## config.mk

```make
export PLATFORM = asap7
export DESIGN_NAME = sram_arbiter_flat
export DESIGN_NICKNAME = d
export VERILOG_FILES = /design/src/rtl/sram_arbiter_if.sv /design/src/rtl/sram_arbiter.sv /design/src/flat_wrapper.sv
export SDC_FILE = /design/constraint.sdc
export NUM_CORES = 1
export LEC_CHECK = 0
export BUFFER_PORTS_ARGS = -buffer_cell BUFx2_ASAP7_75t_R
export CELL_PAD_IN_SITES_DETAIL_PLACEMENT = 0
export CELL_PAD_IN_SITES_GLOBAL_PLACEMENT = 2
export CORE_ASPECT_RATIO = 1.4
export CORE_MARGIN = 1
export CORE_UTILIZATION = 23
export CORNER = BC
export CTS_BUF_LIST = BUFx8_ASAP7_75t_R
export CTS_CLUSTER_SIZE = 40
export DETAILED_ROUTE_END_ITERATION = 10
export PLACE_DENSITY_LB_ADDON = 0.1
export SYNTH_ARGS = -nofsm -noshare
export SYNTH_HDL_FRONTEND = slang
export SYNTH_SLANG_ARGS = --single-unit
```

## constraint.sdc

```tcl
# times in ps, capacitances in fF
create_clock -name clk -period 185 [get_ports clk]
set_clock_uncertainty 15 [all_clocks]
set_input_delay 9.25 -clock clk [delete_from_list [all_inputs] [get_ports clk]]
set_output_delay 9.25 -clock clk [all_outputs]
set_load 1 [all_outputs]
```

## src/rtl/sram_arbiter_if.sv

```systemverilog
// sram_arbiter_if
//   Bus bundle between the SRAM arbiter, its four read clients, the write
//   client and the shared single-port SRAM.
//   slave  : arbiter side (takes requests and SRAM read data, drives grants and the SRAM port)
//   master : environment side (clients + SRAM)
//   Read side : i_rd_req[3:0], i_rd_addr[4*AW-1:0] -> o_rd_grant, o_rd_valid, o_rd_tag, o_rd_data
//   Write side: i_wr_req, i_wr_addr, i_wr_data     -> o_wr_ack
//   SRAM port : o_mem_addr, o_mem_write, o_mem_data, i_mem_data (registered read, 1-cycle latency)
interface sram_arbiter_if #(
  parameter int ADDR_WIDTH = 8,
  parameter int DATA_WIDTH = 8
);
  logic [3:0]              i_rd_req;
  logic [4*ADDR_WIDTH-1:0] i_rd_addr;
  logic [3:0]              o_rd_grant;
  logic                    o_rd_valid;
  logic [1:0]              o_rd_tag;
  logic [DATA_WIDTH-1:0]   o_rd_data;
  logic                    i_wr_req;
  logic [ADDR_WIDTH-1:0]   i_wr_addr;
  logic [DATA_WIDTH-1:0]   i_wr_data;
  logic                    o_wr_ack;
  logic [ADDR_WIDTH-1:0]   o_mem_addr;
  logic                    o_mem_write;
  logic [DATA_WIDTH-1:0]   o_mem_data;
  logic [DATA_WIDTH-1:0]   i_mem_data;

  modport slave (
    input  i_rd_req, i_rd_addr, i_wr_req, i_wr_addr, i_wr_data, i_mem_data,
    output o_rd_grant, o_rd_valid, o_rd_tag, o_rd_data, o_wr_ack,
           o_mem_addr, o_mem_write, o_mem_data
  );

  modport master (
    output i_rd_req, i_rd_addr, i_wr_req, i_wr_addr, i_wr_data, i_mem_data,
    input  o_rd_grant, o_rd_valid, o_rd_tag, o_rd_data, o_wr_ack,
           o_mem_addr, o_mem_write, o_mem_data
  );
endinterface

```

## src/rtl/sram_arbiter.sv

```systemverilog
// sram_arbiter
//   Shares one single-port SRAM between four round-robin read clients and one
//   write client. At most one access (read, write or nothing) per cycle.
//   Reads: combinational one-hot grant in the issue cycle; data returns one
//   cycle later with o_rd_valid and the granted client index on o_rd_tag.
//   Writes: taken when no read is requested, or forced through once the write
//   client has been denied STARVE_LIMIT consecutive cycles.
//   Ports: clk, rst_n (async, active low), bus (sram_arbiter_if.slave).
//   Build option: define SRAM_ARB_WRITE_EN to enable the write client; without
//   it the write inputs are ignored and o_wr_ack/o_mem_write stay 0.
module sram_arbiter #(
  parameter int ADDR_WIDTH   = 8,
  parameter int DATA_WIDTH   = 8,
  parameter int STARVE_LIMIT = 8
) (
  input  logic          clk,
  input  logic          rst_n,
  sram_arbiter_if.slave bus
);
  localparam int NUM_CLIENTS = 4;

  logic [1:0]            r_rr_ptr;
  logic                  r_rd_valid;
  logic [1:0]            r_rd_tag;
  logic                  w_rd_any;
  logic                  w_rd_issue;
  logic                  w_wr_issue;
  logic [1:0]            w_rd_idx;
  logic [ADDR_WIDTH-1:0] w_rd_addr;

  // Scan from the farthest offset back to rr_ptr so the nearest requester wins.
  always_comb begin
    w_rd_any = |bus.i_rd_req;
    w_rd_idx = r_rr_ptr;
    for (int j = NUM_CLIENTS-1; j >= 0; j--) begin
      if (bus.i_rd_req[r_rr_ptr + 2'(j)]) w_rd_idx = r_rr_ptr + 2'(j);
    end
  end

  assign w_rd_addr = bus.i_rd_addr[w_rd_idx*ADDR_WIDTH +: ADDR_WIDTH];

`ifdef SRAM_ARB_WRITE_EN
  localparam int SW = (STARVE_LIMIT < 1) ? 1 : $clog2(STARVE_LIMIT + 1);
  logic [SW-1:0] r_starve_cnt;

  // Starve count at the limit is the forced-write state: the write pre-empts reads.
  assign w_wr_issue = rst_n & bus.i_wr_req &
                      (~w_rd_any | (r_starve_cnt == SW'(STARVE_LIMIT)));

  always_ff @(posedge clk or negedge rst_n) begin
    if (!rst_n)                             r_starve_cnt <= '0;
    else if (!bus.i_wr_req || w_wr_issue)   r_starve_cnt <= '0;
    else if (r_starve_cnt != SW'(STARVE_LIMIT)) r_starve_cnt <= r_starve_cnt + 1'b1;
  end
`else
  logic w_unused_wr;
  assign w_unused_wr = bus.i_wr_req;
  assign w_wr_issue  = 1'b0;
`endif

  // Reset gates every combinational output, not just the registers.
  assign w_rd_issue     = rst_n & w_rd_any & ~w_wr_issue;
  assign bus.o_rd_grant = w_rd_issue ? (4'd1 << w_rd_idx) : 4'd0;

  always_comb begin
    bus.o_mem_addr  = '0;
    bus.o_mem_write = 1'b0;
    bus.o_mem_data  = '0;
    bus.o_wr_ack    = 1'b0;
    if (w_wr_issue) begin
      bus.o_mem_addr  = bus.i_wr_addr;
      bus.o_mem_data  = bus.i_wr_data;
      bus.o_mem_write = 1'b1;
      bus.o_wr_ack    = 1'b1;
    end else if (w_rd_issue) begin
      bus.o_mem_addr  = w_rd_addr;
    end
  end

  always_ff @(posedge clk or negedge rst_n) begin
    if (!rst_n) begin
      r_rr_ptr   <= 2'd0;
      r_rd_valid <= 1'b0;
      r_rd_tag   <= 2'd0;
    end else begin
      r_rd_valid <= w_rd_issue;
      if (w_rd_issue) begin
        r_rd_tag <= w_rd_idx;
        r_rr_ptr <= w_rd_idx + 2'd1;
      end
    end
  end

  // SRAM output is already registered; it lines up with r_rd_valid.
  assign bus.o_rd_valid = r_rd_valid;
  assign bus.o_rd_tag   = r_rd_tag;
  assign bus.o_rd_data  = bus.i_mem_data;
endmodule

```

## src/flat_wrapper.sv

```systemverilog
// flat-port wrapper written by rule: the top's interface ports become plain ports
module sram_arbiter_flat 
#(
  parameter int ADDR_WIDTH   = 8,
  parameter int DATA_WIDTH   = 8,
  parameter int STARVE_LIMIT = 8
)
  (clk, rst_n, bus_i_rd_req, bus_i_rd_addr, bus_i_wr_req, bus_i_wr_addr, bus_i_wr_data, bus_i_mem_data, bus_o_rd_grant, bus_o_rd_valid, bus_o_rd_tag, bus_o_rd_data, bus_o_wr_ack, bus_o_mem_addr, bus_o_mem_write, bus_o_mem_data);
  sram_arbiter_if #(.ADDR_WIDTH(ADDR_WIDTH), .DATA_WIDTH(DATA_WIDTH)) bus_i ();
  input  logic clk;
  input  logic rst_n;
  input wire logic [$bits(bus_i.i_rd_req)-1:0] bus_i_rd_req;
  input wire logic [$bits(bus_i.i_rd_addr)-1:0] bus_i_rd_addr;
  input wire logic [$bits(bus_i.i_wr_req)-1:0] bus_i_wr_req;
  input wire logic [$bits(bus_i.i_wr_addr)-1:0] bus_i_wr_addr;
  input wire logic [$bits(bus_i.i_wr_data)-1:0] bus_i_wr_data;
  input wire logic [$bits(bus_i.i_mem_data)-1:0] bus_i_mem_data;
  output wire logic [$bits(bus_i.o_rd_grant)-1:0] bus_o_rd_grant;
  output wire logic [$bits(bus_i.o_rd_valid)-1:0] bus_o_rd_valid;
  output wire logic [$bits(bus_i.o_rd_tag)-1:0] bus_o_rd_tag;
  output wire logic [$bits(bus_i.o_rd_data)-1:0] bus_o_rd_data;
  output wire logic [$bits(bus_i.o_wr_ack)-1:0] bus_o_wr_ack;
  output wire logic [$bits(bus_i.o_mem_addr)-1:0] bus_o_mem_addr;
  output wire logic [$bits(bus_i.o_mem_write)-1:0] bus_o_mem_write;
  output wire logic [$bits(bus_i.o_mem_data)-1:0] bus_o_mem_data;
  assign bus_i.i_rd_req = bus_i_rd_req;
  assign bus_i.i_rd_addr = bus_i_rd_addr;
  assign bus_i.i_wr_req = bus_i_wr_req;
  assign bus_i.i_wr_addr = bus_i_wr_addr;
  assign bus_i.i_wr_data = bus_i_wr_data;
  assign bus_i.i_mem_data = bus_i_mem_data;
  assign bus_o_rd_grant = bus_i.o_rd_grant;
  assign bus_o_rd_valid = bus_i.o_rd_valid;
  assign bus_o_rd_tag = bus_i.o_rd_tag;
  assign bus_o_rd_data = bus_i.o_rd_data;
  assign bus_o_wr_ack = bus_i.o_wr_ack;
  assign bus_o_mem_addr = bus_i.o_mem_addr;
  assign bus_o_mem_write = bus_i.o_mem_write;
  assign bus_o_mem_data = bus_i.o_mem_data;
  sram_arbiter #(.ADDR_WIDTH(ADDR_WIDTH), .DATA_WIDTH(DATA_WIDTH), .STARVE_LIMIT(STARVE_LIMIT)) u_core (.clk(clk), .rst_n(rst_n), .bus(bus_i));
endmodule
```

## asap7_excerpts/config.mk

```make
# Some lines of asap7/config.mk
# The design's config.mk overrides what is set with ?=.
export DONT_USE_CELLS          = *x1p*_ASAP7* *xp*_ASAP7*
export DONT_USE_CELLS          += SDF* ICG*
export MIN_ROUTING_LAYER       ?= M2
export MIN_CLK_ROUTING_LAYER   ?= M4
export MAX_ROUTING_LAYER       ?= M7
```

## asap7_excerpts/tech.lef

```lef
# Some lines of asap7/lef/asap7_tech_1x_201209.lef
LAYER M1
  TYPE ROUTING ;
  DIRECTION VERTICAL ;
  PITCH 0.036 ;
  WIDTH 0.018 ;
END M1
LAYER M2
  TYPE ROUTING ;
  DIRECTION HORIZONTAL ;
  WIDTH 0.018 ;
  PITCH 0.045 0.036 ;
END M2
LAYER M3
  TYPE ROUTING ;
  DIRECTION VERTICAL ;
  PITCH 0.036 ;
  WIDTH 0.018 ;
END M3
LAYER M4
  TYPE ROUTING ;
  DIRECTION HORIZONTAL ;
  PITCH 0.048 ;
  WIDTH 0.024 ;
END M4
LAYER M5
  TYPE ROUTING ;
  DIRECTION VERTICAL ;
  PITCH 0.048 ;
  WIDTH 0.024 ;
END M5
LAYER M6
  TYPE ROUTING ;
  DIRECTION HORIZONTAL ;
  PITCH 0.064 ;
  WIDTH 0.032 ;
END M6
LAYER M7
  TYPE ROUTING ;
  DIRECTION VERTICAL ;
  PITCH 0.064 ;
  WIDTH 0.032 ;
  TYPE ROUTING ;
  DIRECTION VERTICAL ;
END M7
# Some lines of asap7/lef/asap7sc7p5t_28_R_1x_220121a.lef
SITE asap7sc7p5t
  CLASS CORE ;
  SIZE 0.054 BY 0.270 ;
END asap7sc7p5t
```

## asap7_excerpts/setRC.tcl

```tcl
# Some lines of asap7/setRC.tcl
# Resistance in kohm and capacitance in fF, per um of wire. Final timing uses extracted values instead.
set_layer_rc -layer M2 -resistance 4.62311E-02 -capacitance 1.84542E-01
set_layer_rc -layer M3 -resistance 3.63251E-02 -capacitance 1.53955E-01
set_layer_rc -layer M4 -resistance 2.03083E-02 -capacitance 1.89434E-01
set_layer_rc -layer M5 -resistance 1.93005E-02 -capacitance 1.71593E-01
set_layer_rc -layer M6 -resistance 1.18619E-02 -capacitance 1.76146E-01
set_layer_rc -layer M7 -resistance 1.25311E-02 -capacitance 1.47030E-01
set_wire_rc -signal -resistance 3.23151E-02 -capacitance 1.73323E-01
set_wire_rc -clock -resistance 5.13971E-02 -capacitance 1.44549E-01
```

## asap7_excerpts/cells.lib

```liberty
/* Excerpt of the cell library that the flow read, with its values unchanged. It holds, for a
   selection of cell families, the type with the most instances after synthesis (run 1). Some cells
   of the worst setup path after synthesis (run 1) are included. Some of that path's arcs have their
   delay table, with only the index points near the path's slews and loads. Where several tables fit
   an arc's edges, the slowest sets its delay; tables that set no delay on this path are left out.
   The other tables are samples, cut to their first index points. Units and nominal conditions, the
   same in each file, are given once. Other cells, attributes and tables are omitted. */
/* asap7/lib/NLDM/asap7sc7p5t_AO_RVT_FF_nldm_211120.lib.gz */
library (asap7sc7p5t_AO_RVT_FF_nldm_211120) {
  delay_model : table_lookup;
  capacitive_load_unit (1,ff);
  leakage_power_unit : "1pW";
  time_unit : "1ps";
  voltage_unit : "1V";
  nom_temperature : 0;
  nom_voltage : 0.77;
  operating_conditions (PVT_0P77V_0C) {
    process : 1;
    temperature : 0;
    voltage : 0.77;
  }
  lu_table_template (delay_template_7x7_x1) {
    variable_1 : input_net_transition;
    variable_2 : total_output_net_capacitance;
  }
  power_lut_template (power_template_7x7_x1) {
    variable_1 : input_transition_time;
    variable_2 : total_output_net_capacitance;
  }
  cell (AO21x2_ASAP7_75t_R) {
    area : 0.10206;
    pin (Y) {
      direction : output;
      function : "(A1 * A2) + (B)";
      timing () {
        related_pin : "B";
        timing_sense : positive_unate;
        timing_type : combinational;
        when : "(!A1 * A2)";
        cell_fall (delay_template_7x7_x1) {
          index_1 ("5, 10");
          index_2 ("1.44, 2.88, 5.76");
          values ( \
            "18.1785, 20.662, 24.7912", \
            "19.3055, 21.7976, 25.9234" \
          );
        }
      }
    }
    pin (A1) {
      direction : input;
      capacitance : 0.619635;
      rise_capacitance : 0.619635;
      fall_capacitance : 0.612907;
    }
    pin (A2) {
      direction : input;
      capacitance : 0.635558;
      rise_capacitance : 0.635482;
      fall_capacitance : 0.635558;
    }
    pin (B) {
      direction : input;
      capacitance : 0.635811;
      rise_capacitance : 0.628616;
      fall_capacitance : 0.635811;
    }
  }
  cell (AO31x2_ASAP7_75t_R) {
    area : 0.23328;
    leakage_power () {
      value : 141.733;
    }
    pin (Y) {
      direction : output;
      function : "(A1 * A2 * A3) + (B)";
      internal_power () {
        related_pin : "B";
        when : "(!A1 * !A2 * !A3)";
        rise_power (power_template_7x7_x1) {
          index_1 ("5, 10");
          index_2 ("1.44, 2.88");
          values ( \
            "0.177666, 0.188503", \
            "0.165743, 0.174831" \
          );
        }
      }
    }
    pin (A1) {
      direction : input;
      capacitance : 1.23661;
      rise_capacitance : 1.22024;
      fall_capacitance : 1.23661;
    }
    pin (A2) {
      direction : input;
      capacitance : 1.15767;
      rise_capacitance : 1.15767;
      fall_capacitance : 1.15603;
    }
    pin (A3) {
      direction : input;
      capacitance : 1.1476;
      rise_capacitance : 1.1476;
      fall_capacitance : 1.14603;
    }
    pin (B) {
      direction : input;
      capacitance : 0.995971;
      rise_capacitance : 0.995971;
      fall_capacitance : 0.99529;
    }
  }
}
/* asap7/lib/NLDM/asap7sc7p5t_INVBUF_RVT_FF_nldm_220122.lib.gz */
library (asap7sc7p5t_INVBUF_RVT_FF_nldm_211120) {
  lu_table_template (delay_template_7x7_x1) {
    variable_1 : input_net_transition;
    variable_2 : total_output_net_capacitance;
  }
  cell (BUFx2_ASAP7_75t_R) {
    area : 0.0729;
    leakage_power () {
      value : 86.9786;
    }
    pin (Y) {
      direction : output;
      function : "A";
    }
    pin (A) {
      direction : input;
      capacitance : 0.577042;
      rise_capacitance : 0.577042;
      fall_capacitance : 0.576706;
    }
  }
  cell (BUFx4f_ASAP7_75t_R) {
    area : 0.11664;
    pin (Y) {
      direction : output;
      function : "A";
      timing () {
        related_pin : "A";
        timing_sense : positive_unate;
        timing_type : combinational;
        cell_rise (delay_template_7x7_x1) {
          index_1 ("20, 40, 80");
          index_2 ("5.76, 11.52");
          values ( \
            "18.815, 22.9114", \
            "22.4149, 26.6022", \
            "27.1057, 31.3138" \
          );
        }
      }
    }
    pin (A) {
      direction : input;
      capacitance : 1.08995;
      rise_capacitance : 1.08995;
      fall_capacitance : 1.08939;
    }
  }
  cell (INVx1_ASAP7_75t_R) {
    area : 0.04374;
    leakage_power () {
      value : 32.6162;
    }
    pin (Y) {
      direction : output;
      function : "!A";
    }
    pin (A) {
      direction : input;
      capacitance : 0.683716;
      rise_capacitance : 0.683678;
      fall_capacitance : 0.683716;
    }
  }
}
/* asap7/lib/NLDM/asap7sc7p5t_SIMPLE_RVT_FF_nldm_211120.lib.gz */
library (asap7sc7p5t_SIMPLE_RVT_FF_nldm_250407) {
  lu_table_template (delay_template_7x7) {
    variable_1 : input_net_transition;
    variable_2 : total_output_net_capacitance;
  }
  power_lut_template (power_template_7x7) {
    variable_1 : input_transition_time;
    variable_2 : total_output_net_capacitance;
  }
  cell (AND2x2_ASAP7_75t_R) {
    area : 0.08748;
    cell_leakage_power : 91.3895;
    leakage_power () {
      value : 91.3895;
    }
    pin (Y) {
      direction : output;
      function : "(A * B)";
      internal_power () {
        related_pin : "B";
        rise_power (power_template_7x7) {
          index_1 ("5, 10");
          index_2 ("1.44, 2.88, 5.76");
          values ( \
            "0.577474, 0.596758, 0.615319", \
            "0.568742, 0.585598, 0.606037" \
          );
        }
      }
    }
    pin (A) {
      direction : input;
      capacitance : 0.565527;
      rise_capacitance : 0.565527;
      fall_capacitance : 0.554236;
    }
    pin (B) {
      direction : input;
      capacitance : 0.577011;
      rise_capacitance : 0.576139;
      fall_capacitance : 0.577011;
    }
  }
  cell (AND3x1_ASAP7_75t_R) {
    area : 0.08748;
    pin (Y) {
      direction : output;
      function : "(A * B * C)";
      timing () {
        related_pin : "B";
        timing_sense : positive_unate;
        timing_type : combinational;
        cell_rise (delay_template_7x7) {
          index_1 ("10, 20");
          index_2 ("1.44, 2.88");
          values ( \
            "20.3156, 24.7689", \
            "22.1907, 26.653" \
          );
        }
      }
    }
    pin (A) {
      direction : input;
      capacitance : 0.653322;
      rise_capacitance : 0.652422;
      fall_capacitance : 0.653322;
    }
    pin (B) {
      direction : input;
      capacitance : 0.612447;
      rise_capacitance : 0.612447;
      fall_capacitance : 0.601276;
    }
    pin (C) {
      direction : input;
      capacitance : 0.645417;
      rise_capacitance : 0.645417;
      fall_capacitance : 0.633478;
    }
  }
  cell (NAND2x1_ASAP7_75t_R) {
    area : 0.08748;
    pin (Y) {
      direction : output;
      function : "(!A) + (!B)";
      timing () {
        related_pin : "B";
        timing_sense : negative_unate;
        timing_type : combinational;
        cell_rise (delay_template_7x7) {
          index_1 ("10, 20");
          index_2 ("2.88, 5.76");
          values ( \
            "13.8902, 21.6295", \
            "17.2648, 25.0184" \
          );
        }
      }
    }
    pin (A) {
      direction : input;
      capacitance : 1.07898;
      rise_capacitance : 1.07898;
      fall_capacitance : 1.04531;
    }
    pin (B) {
      direction : input;
      capacitance : 1.08055;
      rise_capacitance : 1.07894;
      fall_capacitance : 1.08055;
    }
  }
}
/* asap7/lib/NLDM/asap7sc7p5t_SEQ_RVT_FF_nldm_220123.lib */
library (asap7sc7p5t_SEQ_RVT_FF_nldm_220123) {
  lu_table_template (delay_template_7x7) {
    variable_1 : input_net_transition;
    variable_2 : total_output_net_capacitance;
  }
  cell (DFFASRHQNx1_ASAP7_75t_R) {
    area : 0.37908;
    pin (QN) {
      direction : output;
      function : "IQN";
      timing () {
        related_pin : "CLK";
        timing_sense : non_unate;
        timing_type : rising_edge;
        cell_fall (delay_template_7x7) {
          index_1 ("5, 10");
          index_2 ("1.44, 2.88, 5.76");
          values ( \
            "40.4407, 46.7566, 56.3899", \
            "41.9779, 48.2945, 57.9249" \
          );
        }
      }
    }
    pin (CLK) {
      direction : input;
      capacitance : 0.503152;
      rise_capacitance : 0.503152;
      fall_capacitance : 0.502958;
    }
    pin (D) {
      direction : input;
      capacitance : 0.623429;
      rise_capacitance : 0.623429;
      fall_capacitance : 0.620511;
    }
    pin (RESETN) {
      direction : input;
      capacitance : 0.802909;
      rise_capacitance : 0.802909;
      fall_capacitance : 0.800303;
    }
    pin (SETN) {
      direction : input;
      capacitance : 1.16446;
      rise_capacitance : 1.16211;
      fall_capacitance : 1.16446;
    }
    ff (IQN,IQNN) {
      clear : "!SETN";
      clocked_on : "CLK";
      next_state : "!D";
      preset : "!RESETN";
    }
  }
}
```

### After elaboration in Yosys (flattened, before gate mapping)

Cells that the tools add are included.

| word-level totals | value |
|---|---|
| logic and storage cells | 29 |
| register bits after elaboration | 5 |
| output and inout bits | 33 |
| input bits | 63 |

| operators by class | value |
|---|---|
| mux-type cells | 14 |
| bitwise operators | 1 |
| add/sub/neg operators | 4 |
| reductions and logical operators | 1 |
| order comparisons | 4 |
| shift-type cells | 2 |

Operators with widths:

| kind | count |
|---|---|
| $shiftx 32x6->8 | 1 |
| $lt 2x3->1 const B | 4 |
| $bmux 1 s2 | 4 |
| $mux 2 | 4 |
| $mux 8 | 1 |
| $add 2x1->2 const B | 2 |
| $add 2x2->2 const B | 2 |
| $mux 1 | 4 |
| $mux 4 | 1 |
| $reduce_or 4->1 | 1 |
| $shl 1x2->4 const A | 1 |
| $and 1x1->1 | 1 |

### Depth between registers and ports, before layout

Gate-level depths: netlist (run 1).

| depth | value |
|---|---|
| depth in word-level cells | 9 |
| depth in mapped cells | 7 |

### Worst setup path after synthesis (run 1)

OpenSTA, ideal clock, no wires.

| path | value |
|---|---|
| path kind | reg-to-reg |
| start | register u_core.r_rr_ptr[0] |
| end | register u_core.r_rd_tag[0] (netlist: u_core.bus.o_rd_tag[0]) |
| setup slack | -20.0 ps |
| cell stages (with the launch flop) | 7 |
| path buffers | 1 |
| arrival | 175.3 ps |
| period minus slack after synthesis | 205.0 ps |
| path through | DFFASRHQNx1 > AND2x2 > AO21x2 > NAND2x1 > BUFx4f > AND3x1 > AO21x2 |

| on the way | value |
|---|---|
| longest elaborated chain between the ends | 7 |
| elaborated cells on any way between the ends | 15 |
| those cells by class | add/sub: 3; mux: 12 |

Ends and longest elaborated chain:

| what | line | RTL |
|---|---|---|
| start, declared | sram_arbiter.sv:22 | `logic [1:0] r_rr_ptr;` |
| start signal, assigned | sram_arbiter.sv:89 | `r_rr_ptr <= w_rd_idx + 2'd1;` |
| $add 2x2->2 | sram_arbiter.sv:36 | `if (bus.i_rd_req[r_rr_ptr + 2'(j)]) w_rd_idx = r_rr_ptr + 2'(j);` |
| $bmux 1 s2 | sram_arbiter.sv:36 |  |
| $mux 1 (not written as such) | sram_arbiter.sv:36 |  |
| $mux 2 (3 in series) | sram_arbiter.sv:36 |  |
| $mux 2 * | sram_arbiter.sv:36 |  |
| end signal, assigned | sram_arbiter.sv:88 | `r_rd_tag <= w_rd_idx;` |
| end, declared | sram_arbiter.sv:24 | `logic [1:0] r_rd_tag;` |

Mark *: on every way between the ends. The rest lies on a longest branch, timed or not. The select of a mux whose other input is x is not followed.
A chain may end at the register's enable or synchronous reset.

### Worst setup path in the final report (run 1)

| path | value |
|---|---|
| start | register u_core.r_rr_ptr[0] |
| end | output port bus_o_mem_addr[3] |

| on the way | value |
|---|---|
| longest elaborated chain between the ends | 9 |
| elaborated cells on any way between the ends | 17 |
| those cells by class | add/sub: 3; shift: 1; mux: 13 |

Ends and longest elaborated chain:

| what | line | RTL |
|---|---|---|
| $add 2x2->2 | sram_arbiter.sv:36 |  |
| $bmux 1 s2 | sram_arbiter.sv:36 |  |
| $mux 1 (not written as such) | sram_arbiter.sv:36 |  |
| $mux 2 (3 in series) | sram_arbiter.sv:36 |  |
| $mux 2 * | sram_arbiter.sv:36 |  |
| $shiftx 32x6->8 * | sram_arbiter.sv:40 | `assign w_rd_addr = bus.i_rd_addr[w_rd_idx*ADDR_WIDTH +: ADDR_WIDTH];` |
| $mux 8 * | sram_arbiter.sv:75 | `end else if (w_rd_issue) begin` |
| end, declared | flat_wrapper.sv:23 | `output wire logic [$bits(bus_i.o_mem_addr)-1:0] bus_o_mem_addr;` |

Marked as above.

### Use of the excerpt's cells after synthesis (run 1)

Instances and area:

| cell | count | area (µm²) |
|---|---|---|
| AND2x2 | 35 | 3.062 |
| BUFx2 | 24 | 1.750 |
| AND3x1 | 19 | 1.662 |
| AO31x2 | 16 | 3.732 |
| INVx1 | 7 | 0.306 |
| DFFASRHQNx1 | 5 | 1.895 |
| NAND2x1 | 3 | 0.262 |
| BUFx4f | 2 | 0.233 |
| AO21x2 | 2 | 0.204 |
| types not in the excerpt (17) | 50 | 6.167 |
| all cells | 163 | 19.275 |

### Cell delays on the worst setup path before layout (run 1)

OpenSTA, ideal clock, no wires.

| start of the path | value |
|---|---|
| path kind | reg-to-reg |
| launch clock arrival | 0.0 ps |

Arc by arc:

| cell | arc | edges | input slew (ps) | fanout | output load (fF) | arc delay (ps) |
|---|---|---|---|---|---|---|
| DFFASRHQNx1 | CLK -> QN | rise -> fall | 0.0 | 5 | 3.66 | 47.8 |
| AND2x2 | A -> Y | fall -> fall | 30.6 | 2 | 1.74 | 23.1 |
| AO21x2 | B -> Y | fall -> fall | 8.6 | 8 | 4.85 | 24.3 |
| NAND2x1 | B -> Y | fall -> rise | 16.3 | 4 | 3.85 | 18.6 |
| BUFx4f | A -> Y | rise -> rise | 29.2 | 10 | 11.03 | 24.3 |
| AND3x1 | B -> Y | rise -> rise | 20.0 | 2 | 1.87 | 23.5 |
| AO21x2 | B -> Y | rise -> rise | 15.9 | 1 | 0.62 | 13.7 |

| at the end point | value |
|---|---|
| arrival | 175.3 ps |
| required time | 155.3 ps |
| setup slack | -20.0 ps |

==> key figures, run 1 <==
Status
  • Outcome: finished with violations
  • Violated checks: negative setup slack

Critical path
  • Crit Path Max Fanout: 17
  • Crit end category: primary output
  • Worst EP required: between 150 and 200 ps
  • Crit path launch type: register
  • Cell repeated most along the worst path: BUFx6f
  • Crit-path slowest cell: DFFASRHQNx1
  • Worst path cell trace: OR3x1, BUFx6f, AOI22x1, BUFx6f, AO31x2, AO22x2, BUFx2
  • CP Class: reg2out
  • CP peak stage delay: about 47 ps
  • Crit path DAT: 215 ps

Timing
  • Fmax: around 4200 MHz
  • Hold Vio Cnt, Final: 0
  • Hold_ws: between 3 and 4 ps
  • Final slew viol count: 0
  • Fin crit share: 1.30
  • Least-Margin Pin Slew: a little under 60 ps
  • Setup ws final: -54.7 ps
  • Final Setup Violations: 16
  • RSZ-0062 raised after global routing: true
  • Slew margin rel.: 0.818
  • Clock period minus final worst setup slack: 240 ps

Power
  • Switch share: 0.376
  • Sequential share of power: 0.079
  • Clock Power Share: 0.114
  • Comb power frac: 0.807
  • Worst vdd ir: about 5200 uV
  • Power Density: 28700 nW/um2
  • Leak: 16.7 nW
  • Internal power: approximately 0.51 mW
  • Switching power total: around 0.31 mW

Floorplanning
  • Cell row count: 39
  • Chip height: 12.8 um
  • Core area: a little over 80 um2
  • Die area: around 120 um2
  • Initial core utilization: 0.239
  • Top Ports: 96
  • Die X: roughly 9.7 um

Global routing
  • Largest net degree at the start of global routing: 19
  • Vias in the first global route: approximately 2000
  • GRT Resource Usage Total: 0.0561
  • First-pass GRT wire length: 915 um
  • Global route overflow: 0

Clocking
  • Clk sinks: 5
  • Clock root cell: BUFx8
  • Clock Path Buffers: 2
  • Worst-Skew Late Latency: approximately 31 ps
  • # H-tree levels: 1
  • Clock-pin slew on the worst setup and hold paths: between 6 and 7 ps
  • TritonCTS clock tree: built
  • CTS buffer count: 3

Yosys
  • Ys flop type: DFFASRHQNx1
  • Mapped Area: 19.3 um2
  • Post-synth top cells: AND2x2, BUFx2, AND3x1
  • Top cells by area, synth: AO31x2, AND2x2, AO221x1
  • Synth unique cells: 26
  • Yosys reg bits: 5
  • Top-area cell type share of the netlist area: 0.194
  • Post-synthesis cell count: 163
  • Ys Warns: 1
  • Seq/Total Area, Yosys: 0.0983
  • Most common cell in the netlist: AND2x2
  • Avg Cell Area, Syn: around 0.12 um2
  • Async SR Flop Fraction: 1.00
  • Synth area leader: AO31x2

Hold path
  • Min-delay worst type: in2out

Placed design
  • DP Worst Slack: -21.8 ps
  • # port buffers: 52
  • Cells after DPL: 301
  • Hpwl dp: roughly 480 um
  • Final Wtd Congestion: ~0.52

Layout
  • Nets: slightly above 300
  • Utilization after layout: 0.354
  • Share of layout cells above drive strength 1: 0.669
  • P&R area growth vs syn: 48.3%
  • Filler cells: 452
  • Post-route insts no fill: between 300 and 400
  • N_diodes: 0

Drt
  • Initial DRT Pass Iterations: 3
  • Via density: 5.73
  • DR vias: approximately 1800
  • Final WL: around 580 um
  • DRC viols: 0
  • Final ANT Viol Nets: 0
  • DR iter-0 viols: 39
  • DR WL/cell: between 1.5 and 2 um

Job
  • Max_cap viols: 0
-- final timing paths --
path	from	slack [ps]	depth (start not counted)	endpoint
setup / recovery	u_core.r_rr_ptr[0]	-55	7	bus_o_mem_addr[3]
hold / removal	bus_i_mem_data[3]	4	0	bus_o_rd_data[3]
setup reg to reg	u_core.r_rr_ptr[0]	-37	8	u_core.bus.o_rd_tag[0]
hold reg to reg	u_core.bus.o_rd_tag[1]	25	1	u_core.bus.o_rd_tag[1]
max in group asynchronous	rst_n	137	5	u_core.bus.o_rd_tag[1]
min in group asynchronous	rst_n	7	5	u_core.r_rr_ptr[1]
-- power groups by stage --
stage	Clock [mW]	Sequential (mW)	Combinational (mW)
floorplan	0	0.0656	0.442
global placement	0	0.0653	0.605
detailed placement	0	0.0654	0.609
CTS	0.0937	0.0649	0.655
global route	0.0953	0.0659	0.691
finish	0.0931	0.0648	0.661
-- per-layer routing --
layer,GRT usage,wire length [um],up-vias
M7,0,0,-
M6,0.00100,0,0
M5,0.0178,31,4
M4,0.0151,43,38
M3,0.130,298,121
M2,0.106,206,926
M1,-,-,727
-- repair_timing --
item	in CTS	in global routing
setup buffers	7	2
setup endpoints to repair	16	16
hold endpoints to repair	5	0
resized for setup	12	6
cloned	1	0
pin swaps	4	12
hold buffers	4	0
-- kinds of logic (layout without fill, tap and decap cells) --
family | count (synthesis) | in the layout | share of synthesized area
buffers and inverters | 39 | 101 | 0.148
and+or+nand+nor | 67 | 68 | 0.310
other | 2 | 15 | 0.00454
DFF | 5 | 5 | 0.0983
AOI/OAI and AO/OA | 50 | 50 | 0.439
-- registers in the layout, summed over array words and instances, names as in the netlist --
signal	flops
u_core.bus.o_rd_tag	2
u_core.r_rr_ptr	2
u_core.bus.o_rd_valid	1
-- through the flow --
stage / instance area [um2] / TNS (ps) / total power [mW]
floorplan: 20.0 / -133 / 0.508
global route: 28.6 / -792 / 0.853
finish: 28.6 / -706 / 0.819
detailed placement: 26.4 / -252 / 0.674
global placement: 26.4 / -229 / 0.671
CTS: 28.3 / -665 / 0.813
-- layout make-up --
cell class | count | area (um2) | share of cell area
clock buffers | 3 | 0.525 | 0.0184
clock inverters | 1 | 0.0437 | 0.00153
well taps | 78 | 2.27 | 0.0796
multi-input cells | 118 | 14.8 | 0.519
repair buffers | 89 | 7.98 | 0.279
flip-flops and latches | 5 | 1.90 | 0.0663
inverters | 8 | 0.379 | 0.0133
tie cells | 15 | 0.656 | 0.0230
-- cell usage in the layout (no fill, tap or decap), types with 2 or more instances in the layout --
cell type    count
AND2x2          34
AND3x1          19
AND4x1           2
AO21x2           2
AO221x1         16
AO22x2           9
AO31x2          16
AOI21x1          2
BUFx2           47
BUFx3           27
BUFx6f          15
BUFx8            3
DFFASRHQNx1      5
INVx1            8
NAND2x1          2
NOR2x2           3
OR3x1            3
TIEHIx1          5
TIELOx1         10
-- critical path: cells and delay by family, from the launching register on --
kind / cells / cell delay, ps
and+or+nand+nor: 1 / 26
buffers and inverters: 3 / 54
DFF: 1 / 47
AOI/OAI and AO/OA: 3 / 54
Note: power is estimated with default switching activity, not from simulation.
==> run 2: changes to the inputs <==
Settings changed: CORE_ASPECT_RATIO 1.4 to default.
==> run 2 against run 1 <==
Utilization down 2.0 points. Sequential share of layout area grew 0.35 points. Maximum frequency increased by 2.1%. Power is 5.7% lower. Global-route usage decreased by 0.16 points. Cell count fell by 6.3%. Die area is 0.40% lower. First-iteration DRC count is 13% lower. Combinational power fell by 7.9%. Flip-flop and latch count unchanged. The flow still finishes with violations (negative setup slack).
==> key figures, run 2 (synthesized netlist as in run 1, its figures left out) <==
Layout
  • Filler cells: 396 (-12%)
  • Post-route insts no fill: 297 (-6.3%)
  • N_diodes: 0 (unchanged)
  • Storage element area: 1.90 um2 (unchanged)
  • Most frequent cells in the layout: BUFx2, AND2x2, BUFx3, AND3x1
  • Multi-input gate area: 14.6 um2 (-1.9%)
  • Nets: 295 (-2.6%)
  • Utilization after layout: 0.334 (-0.0200)
  • Most common cell after layout, fill and taps aside: BUFx2
  • Share of layout cells above drive strength 1: 0.649 (-0.0201)
  • P&R area growth vs syn: 40.8%

Drt
  • M2 wire length: 221 um (+7.3%)
  • Final ANT Viol Nets: 0 (unchanged)
  • DR iter-0 viols: 34 (-13%)
  • M3 WL: 265 um (-11%)
  • M4 wire len: 47 um (+9.3%)
  • DR vias: 1766 (-2.8%)
  • Final WL: 569 um (-1.9%)
  • Initial DRT Pass Iterations: 4 (+1)
  • Via density: 5.95 (+3.8%)
  • DRC viols: 0 (unchanged)
  • DR WL/cell: 1.92 um (+4.7%)

Critical path
  • CP Class: reg2out
  • Crit path DAT: 210 ps (-5 ps)
  • Crit path launch type: register
  • CP peak stage delay: 44 ps (-3 ps)
  • Crit-path slowest cell: DFFASRHQNx1
  • Crit end category: primary output
  • Crit Path Max Fanout: 10 (-7)
  • Crit path launch: u_core.r_rr_ptr[0]
  • Crit path buffers/inverters: 2 (-1)
  • Worst EP required: 161 ps (about the same)
  • Worst path cell trace: AND2x2, AO21x2, BUFx6f, AO221x1, AO31x2, AO22x2, BUFx2
  • Cell family with most CP delay: compound AO/OA/AOI/OAI gates
  • Reg2reg start: u_core.r_rr_ptr[0]

Power
  • Leak: 15.8 nW (-5.5%)
  • Switching power total: 0.296 mW (-4.0%)
  • Clock Power Share: 0.124 (+0.010)
  • Power Density: 28500 nW/um2 (-0.71%)
  • Comb power frac: 0.788 (-0.019)
  • Sequential share of power: 0.089 (+0.010)
  • Worst vdd ir: 4340 uV (-17%)
  • Switch share: 0.382 (+0.00664)
  • Internal power: 0.477 mW (-6.7%)

Floorplanning
  • Top Ports: 96 (unchanged)
  • Chip height: 11.2 um (-13%)
  • Cell row count: 33 (-15%)
  • Core area: 81.3 um2 (+0.70%)
  • Initial core utilization: 0.237 (-0.00167)
  • Die X: 11.2 um (+15%)
  • Die area: 124 um2 (-0.40%)

Job
  • Max_cap viols: 0 (unchanged)

Placed design
  • Cells after DPL: 284 (-5.6%)
  • Final Wtd Congestion: 0.520 (-0.17%)
  • DP Worst Slack: -30.0 ps (-8.27 ps)
  • Hpwl dp: 461 um (-4.0%)
  • # port buffers: 52 (unchanged)

Clocking
  • Worst-Skew Late Latency: 31 ps (about the same)
  • Clock-pin slew on the worst setup and hold paths: 7 ps (about the same)
  • # H-tree levels: 1 (unchanged)
  • Clock Path Buffers: 2 (unchanged)
  • Clock root cell: BUFx8
  • CTS buffer count: 3 (unchanged)
  • TritonCTS clock tree: built
  • Clk sinks: 5 (unchanged)

Global routing
  • Largest net degree at the start of global routing: 18 (-1)
  • GRT Resource Usage Total: 0.0545 (-0.00155)
  • Global route overflow: 0 (unchanged)
  • First-pass GRT wire length: 865 um (-5.5%)
  • Vias in the first global route: 1737 (-11%)

Timing
  • Hold Vio Cnt, Final: 0 (unchanged)
  • Slew margin rel.: 0.886 (+0.0677)
  • Fmax: 4260 MHz (+2.1%)
  • Final Setup Violations: 16 (unchanged)
  • Least-Margin Pin Slew: 36.5 ps (-21.7 ps)
  • Fin crit share: 1.27 (-0.0267)
  • Clock period minus final worst setup slack: 235 ps (-4.94 ps)
  • Setup ws final: -49.7 ps (+4.94 ps)
  • RSZ-0062 raised after global routing: true
  • Final slew viol count: 0 (unchanged)
  • Hold_ws: 3.52 ps (+0.000170 ps)

Hold path
  • Startpoint of the worst hold path: bus_i_mem_data[5]
  • Min-delay worst type: in2out

Status
  • Violated checks: negative setup slack
  • Outcome: finished with violations
-- run 2: repair_timing --
| action | CTS | global route |
|---|---|---|
| endpoints found under the setup margin | 16 | 16 |
| cloned | 1 | 1 |
| pin swaps | 4 | 2 |
| setup buffers | 3 | 1 |
| resized for setup | 9 | 6 |
| endpoints found under the hold margin | 6 | 0 |
| hold buffers | 4 | 0 |
-- run 2: area by class of cell --
cell class,instances,share of cell area
multi-input combinational,117,0.536
timing repair buffer,82,0.264
tap,66,0.0709
sequential,5,0.0698
tie,15,0.0242
clock buffer,3,0.0193
inverter,8,0.0145
clock inverter,1,0.00161
-- run 2: worst paths after layout --
path | endpoint | slack (ps) | depth (start not counted)
worst min-delay path | bus_o_rd_data[5] | 4 | 0
worst max-delay path | bus_o_mem_addr[1] | -50 | 7
max in group asynchronous | u_core.bus.o_rd_tag[1] | 136 | 5
worst max register to register | u_core.bus.o_rd_tag[0] | -23 | 7
min in group asynchronous | u_core.r_rr_ptr[0] | 8 | 5
worst min register to register | u_core.bus.o_rd_tag[1] | 25 | 1
-- run 2: power groups by stage --
stage	Clock, mW	Combinational [mW]	Sequential [mW]
4_1_cts	0.0956	0.603	0.0687
3_5_place_dp	0	0.577	0.0705
6_report	0.0955	0.609	0.0684
3_3_place_gp	0	0.574	0.0696
2_1_floorplan	0	0.442	0.0656
5_1_grt	0.0995	0.639	0.0695
-- run 2: worst reg2reg max path: cells and delay by family (launching register included) --
kind,cells,stage delay (ps)
AOI/OAI and AO/OA,2,31
DFF,1,44
and+or+nand+nor,2,49
buffers and inverters,3,57
-- run 2: through the flow --
stage	total power [mW]	setup TNS [ps]	cell area, um2
after floorplan	0.508	-133	20.0
final	0.773	-642	27.1
after detailed placement	0.647	-369	25.6
after global placement	0.644	-335	25.6
after global routing	0.808	-760	27.1
after CTS	0.767	-612	26.9
-- run 2: metal layers --
metal	share of wire	global-route usage	up-vias
M4	0.083	0.0186	46
M5	0.062	0.0207	0
M7	0	0	-
M6	0	0	0
M2	0.39	0.114	909
M1	-	-	710
M3	0.47	0.111	101
==> run 3: changes to the inputs <==
--- a/config.mk
+++ b/config.mk
@@ -17,2 +17,3 @@
 export PLACE_DENSITY_LB_ADDON = 0.1
+export RECOVER_POWER = 25
 export SYNTH_ARGS = -nofsm -noshare
@@ -20 +21,2 @@
 export SYNTH_SLANG_ARGS = --single-unit
+export TNS_END_PERCENT = 5
--- a/constraint.sdc
+++ b/constraint.sdc
@@ -5,2 +5,2 @@
 set_output_delay 9.25 -clock clk [all_outputs]
-set_load 1 [all_outputs]
+set_load 10 [all_outputs]
==> run 3 against run 2 <==
The run still ends with negative setup slack unresolved. Hold slack improved by 0.18 ps. First-iteration DRC count rose by 65%. Largest cell class unchanged. Flip-flop and latch count did not move. Highest routed layer unchanged. Critical endpoint is now bus_o_mem_addr[3].
==> key figures, run 3 (synthesized netlist as in run 1, its figures left out) <==
Clocking
  • Clock root cell: BUFx8
  • Worst-Skew Late Latency: 31 ps (about the same)
  • # H-tree levels: 1 (unchanged)
  • TritonCTS clock tree: built
  • Clk sinks: 5 (unchanged)
  • Clock Path Buffers: 2 (unchanged)
  • CTS buffer count: 3 (unchanged)
  • Clock-pin slew on the worst setup and hold paths: 7 ps (about the same)

Global routing
  • First-pass GRT wire length: 851 um (-1.6%)
  • GRT Resource Usage Total: 0.0527 (-0.00181)
  • Vias in the first global route: 1765 (+1.6%)
  • Largest net degree at the start of global routing: 20 (+2)
  • Global route overflow: 0 (unchanged)

Critical path
  • Crit end category: primary output
  • Cell family with most CP delay: compound AO/OA/AOI/OAI gates
  • Crit path buffers/inverters: 2 (unchanged)
  • Crit Path Max Fanout: 16 (+6)
  • CP peak stage delay: 47 ps (+3 ps)
  • Worst path cell trace: OR3x1, BUFx6f, AND3x1, AO221x1, AO31x2, AO22x2, BUFx6f
  • Crit path launch type: register
  • Crit path DAT: 219 ps (+9 ps)
  • Worst EP required: 161 ps (about the same)
  • Cell repeated most along the worst path: BUFx6f
  • CP Class: reg2out
  • Crit-path slowest cell: DFFASRHQNx1

Timing
  • Hold Vio Cnt, Final: 0 (unchanged)
  • Setup ws final: -58.6 ps (-8.85 ps)
  • Fmax: 4110 MHz (-3.6%)
  • Final Setup Violations: 16 (unchanged)
  • Least-Margin Pin Slew: 41.0 ps (+4.49 ps)
  • Final slew viol count: 0 (unchanged)
  • Fin crit share: 1.32 (+0.0479)
  • Slew margin rel.: 0.872 (-0.0140)
  • Hold_ws: 3.70 ps (+0.182 ps)
  • RSZ-0062 raised after global routing: true
  • Clock period minus final worst setup slack: 244 ps (+8.85 ps)

Hold path
  • Min-delay worst type: in2out

Floorplanning
  • Top Ports: 96 (unchanged)
  • Die X: 11.2 um (unchanged)
  • Chip height: 11.2 um (unchanged)
  • Initial core utilization: 0.237 (unchanged)
  • Die area: 124 um2 (unchanged)
  • Cell row count: 33 (unchanged)
  • Core area: 81.3 um2 (unchanged)

Drt
  • Via density: 5.84 (-1.7%)
  • M2 wire length: 216 um (-2.3%)
  • M4 wire len: 51 um (+8.5%)
  • DR iter-0 viols: 56 (+65%)
  • Final WL: 543 um (-4.6%)
  • Final ANT Viol Nets: 0 (unchanged)
  • DR WL/cell: 1.79 um (-6.8%)
  • M3 WL: 243 um (-8.3%)
  • DRC viols: 0 (unchanged)
  • Initial DRT Pass Iterations: 4 (unchanged)
  • DR vias: 1776 (+0.57%)

Job
  • Max_cap viols: 0 (unchanged)

Placed design
  • # port buffers: 52 (unchanged)
  • Final Wtd Congestion: 0.518 (-0.38%)
  • Hpwl dp: 467 um (+1.3%)

Power
  • Switch share: 0.449 (+0.0663)
  • Power Density: 33900 nW/um2 (+19%)
  • Internal power: 0.533 mW (+12%)
  • Comb power frac: 0.833 (+0.045)
  • Clock Power Share: 0.097 (-0.027)
  • Sequential share of power: 0.069 (-0.020)
  • Worst vdd ir: 4920 uV (+14%)
  • Leak: 17.5 nW (+11%)
  • Switching power total: 0.434 mW (+47%)

Layout
  • Multi-input gate area: 14.6 um2 (+0.40%)
  • Most frequent cells in the layout: BUFx2, AND2x2, BUFx3, BUFx6f, AND3x1
  • N_diodes: 0 (unchanged)
  • Share of layout cells above drive strength 1: 0.655 (+0.00611)
  • Nets: 302 (+2.4%)
  • P&R area growth vs syn: 48.3%
  • Utilization after layout: 0.351 (+0.0176)
  • Storage element area: 1.90 um2 (unchanged)
  • Filler cells: 418 (+5.6%)
  • Most common cell after layout, fill and taps aside: BUFx2

Status
  • Violated checks: negative setup slack
  • Outcome: finished with violations
[run 3: cell count changes in the layout (fill, tap and decap cells not counted), sizes merged]
cell / delta
BUF: +7
[run 3: final cells by class]
cell class	instances	area share
flip-flops and latches	5	0.0663
clock buffers	3	0.0184
repair buffers	89	0.299
clock inverters	1	0.00153
inverters	8	0.0133
well taps	66	0.0673
tie cells	15	0.0230
multi-input cells	117	0.511
[run 3: power groups by stage]
| stage | Combinational [mW] | Sequential [mW] | Clock [mW] |
|---|---|---|---|
| 6_report | 0.806 | 0.0672 | 0.0943 |
| 5_1_grt | 0.835 | 0.0684 | 0.0974 |
| 4_1_cts | 0.808 | 0.0673 | 0.0944 |
| 3_5_place_dp | 0.722 | 0.0706 | 0 |
| 3_3_place_gp | 0.721 | 0.0704 | 0 |
| 2_1_floorplan | 0.582 | 0.0656 | 0 |
[run 3: what timing repair did]
item                       CTS  global route
gates resized for setup     39             0
pin swaps                   13             7
setup endpoints to repair   16            16
hold buffers                 4             0
hold endpoints to repair     5             0
setup buffers                4             1
[run 3: path summary, 6_finish.rpt]
check | start | end | slack [ps] | cells past startpoint
min in group asynchronous | rst_n | u_core.r_rr_ptr[0] | 8 | 5
worst max-delay path | u_core.r_rr_ptr[0] | bus_o_mem_addr[3] | -59 | 7
worst min register to register | u_core.bus.o_rd_tag[1] | u_core.bus.o_rd_tag[1] | 25 | 1
worst min-delay path | bus_i_mem_data[6] | bus_o_rd_data[6] | 4 | 0
worst max register to register | u_core.r_rr_ptr[0] | u_core.bus.o_rd_tag[0] | -19 | 7
max in group asynchronous | rst_n | u_core.bus.o_rd_tag[1] | 136 | 5
[run 3: through the flow]
step | setup TNS, ps | power (mW) | cell area (um2) | setup WS [ps] | std cells
2_1_floorplan | -348 | 0.647 | 19.9 | -32.5 | 176
3_3_place_gp | -523 | 0.791 | 26.1 | -39.8 | 291
3_5_place_dp | -538 | 0.793 | 26.1 | -41.5 | 291
4_1_cts | -724 | 0.970 | 28.5 | -58.4 | 303
5_1_grt | -795 | 1.00 | 28.6 | -63.4 | 304
6_report | -714 | 0.968 | 28.6 | -58.6 | 304
[run 3: per-layer routing]
layer	vias to the layer above	part of all wire	track usage
M4	48	0.094	0.0153
M5	0	0.057	0.0176
M7	-	0	0
M1	724	-	-
M3	105	0.45	0.107
M2	899	0.40	0.115
M6	0	0	0
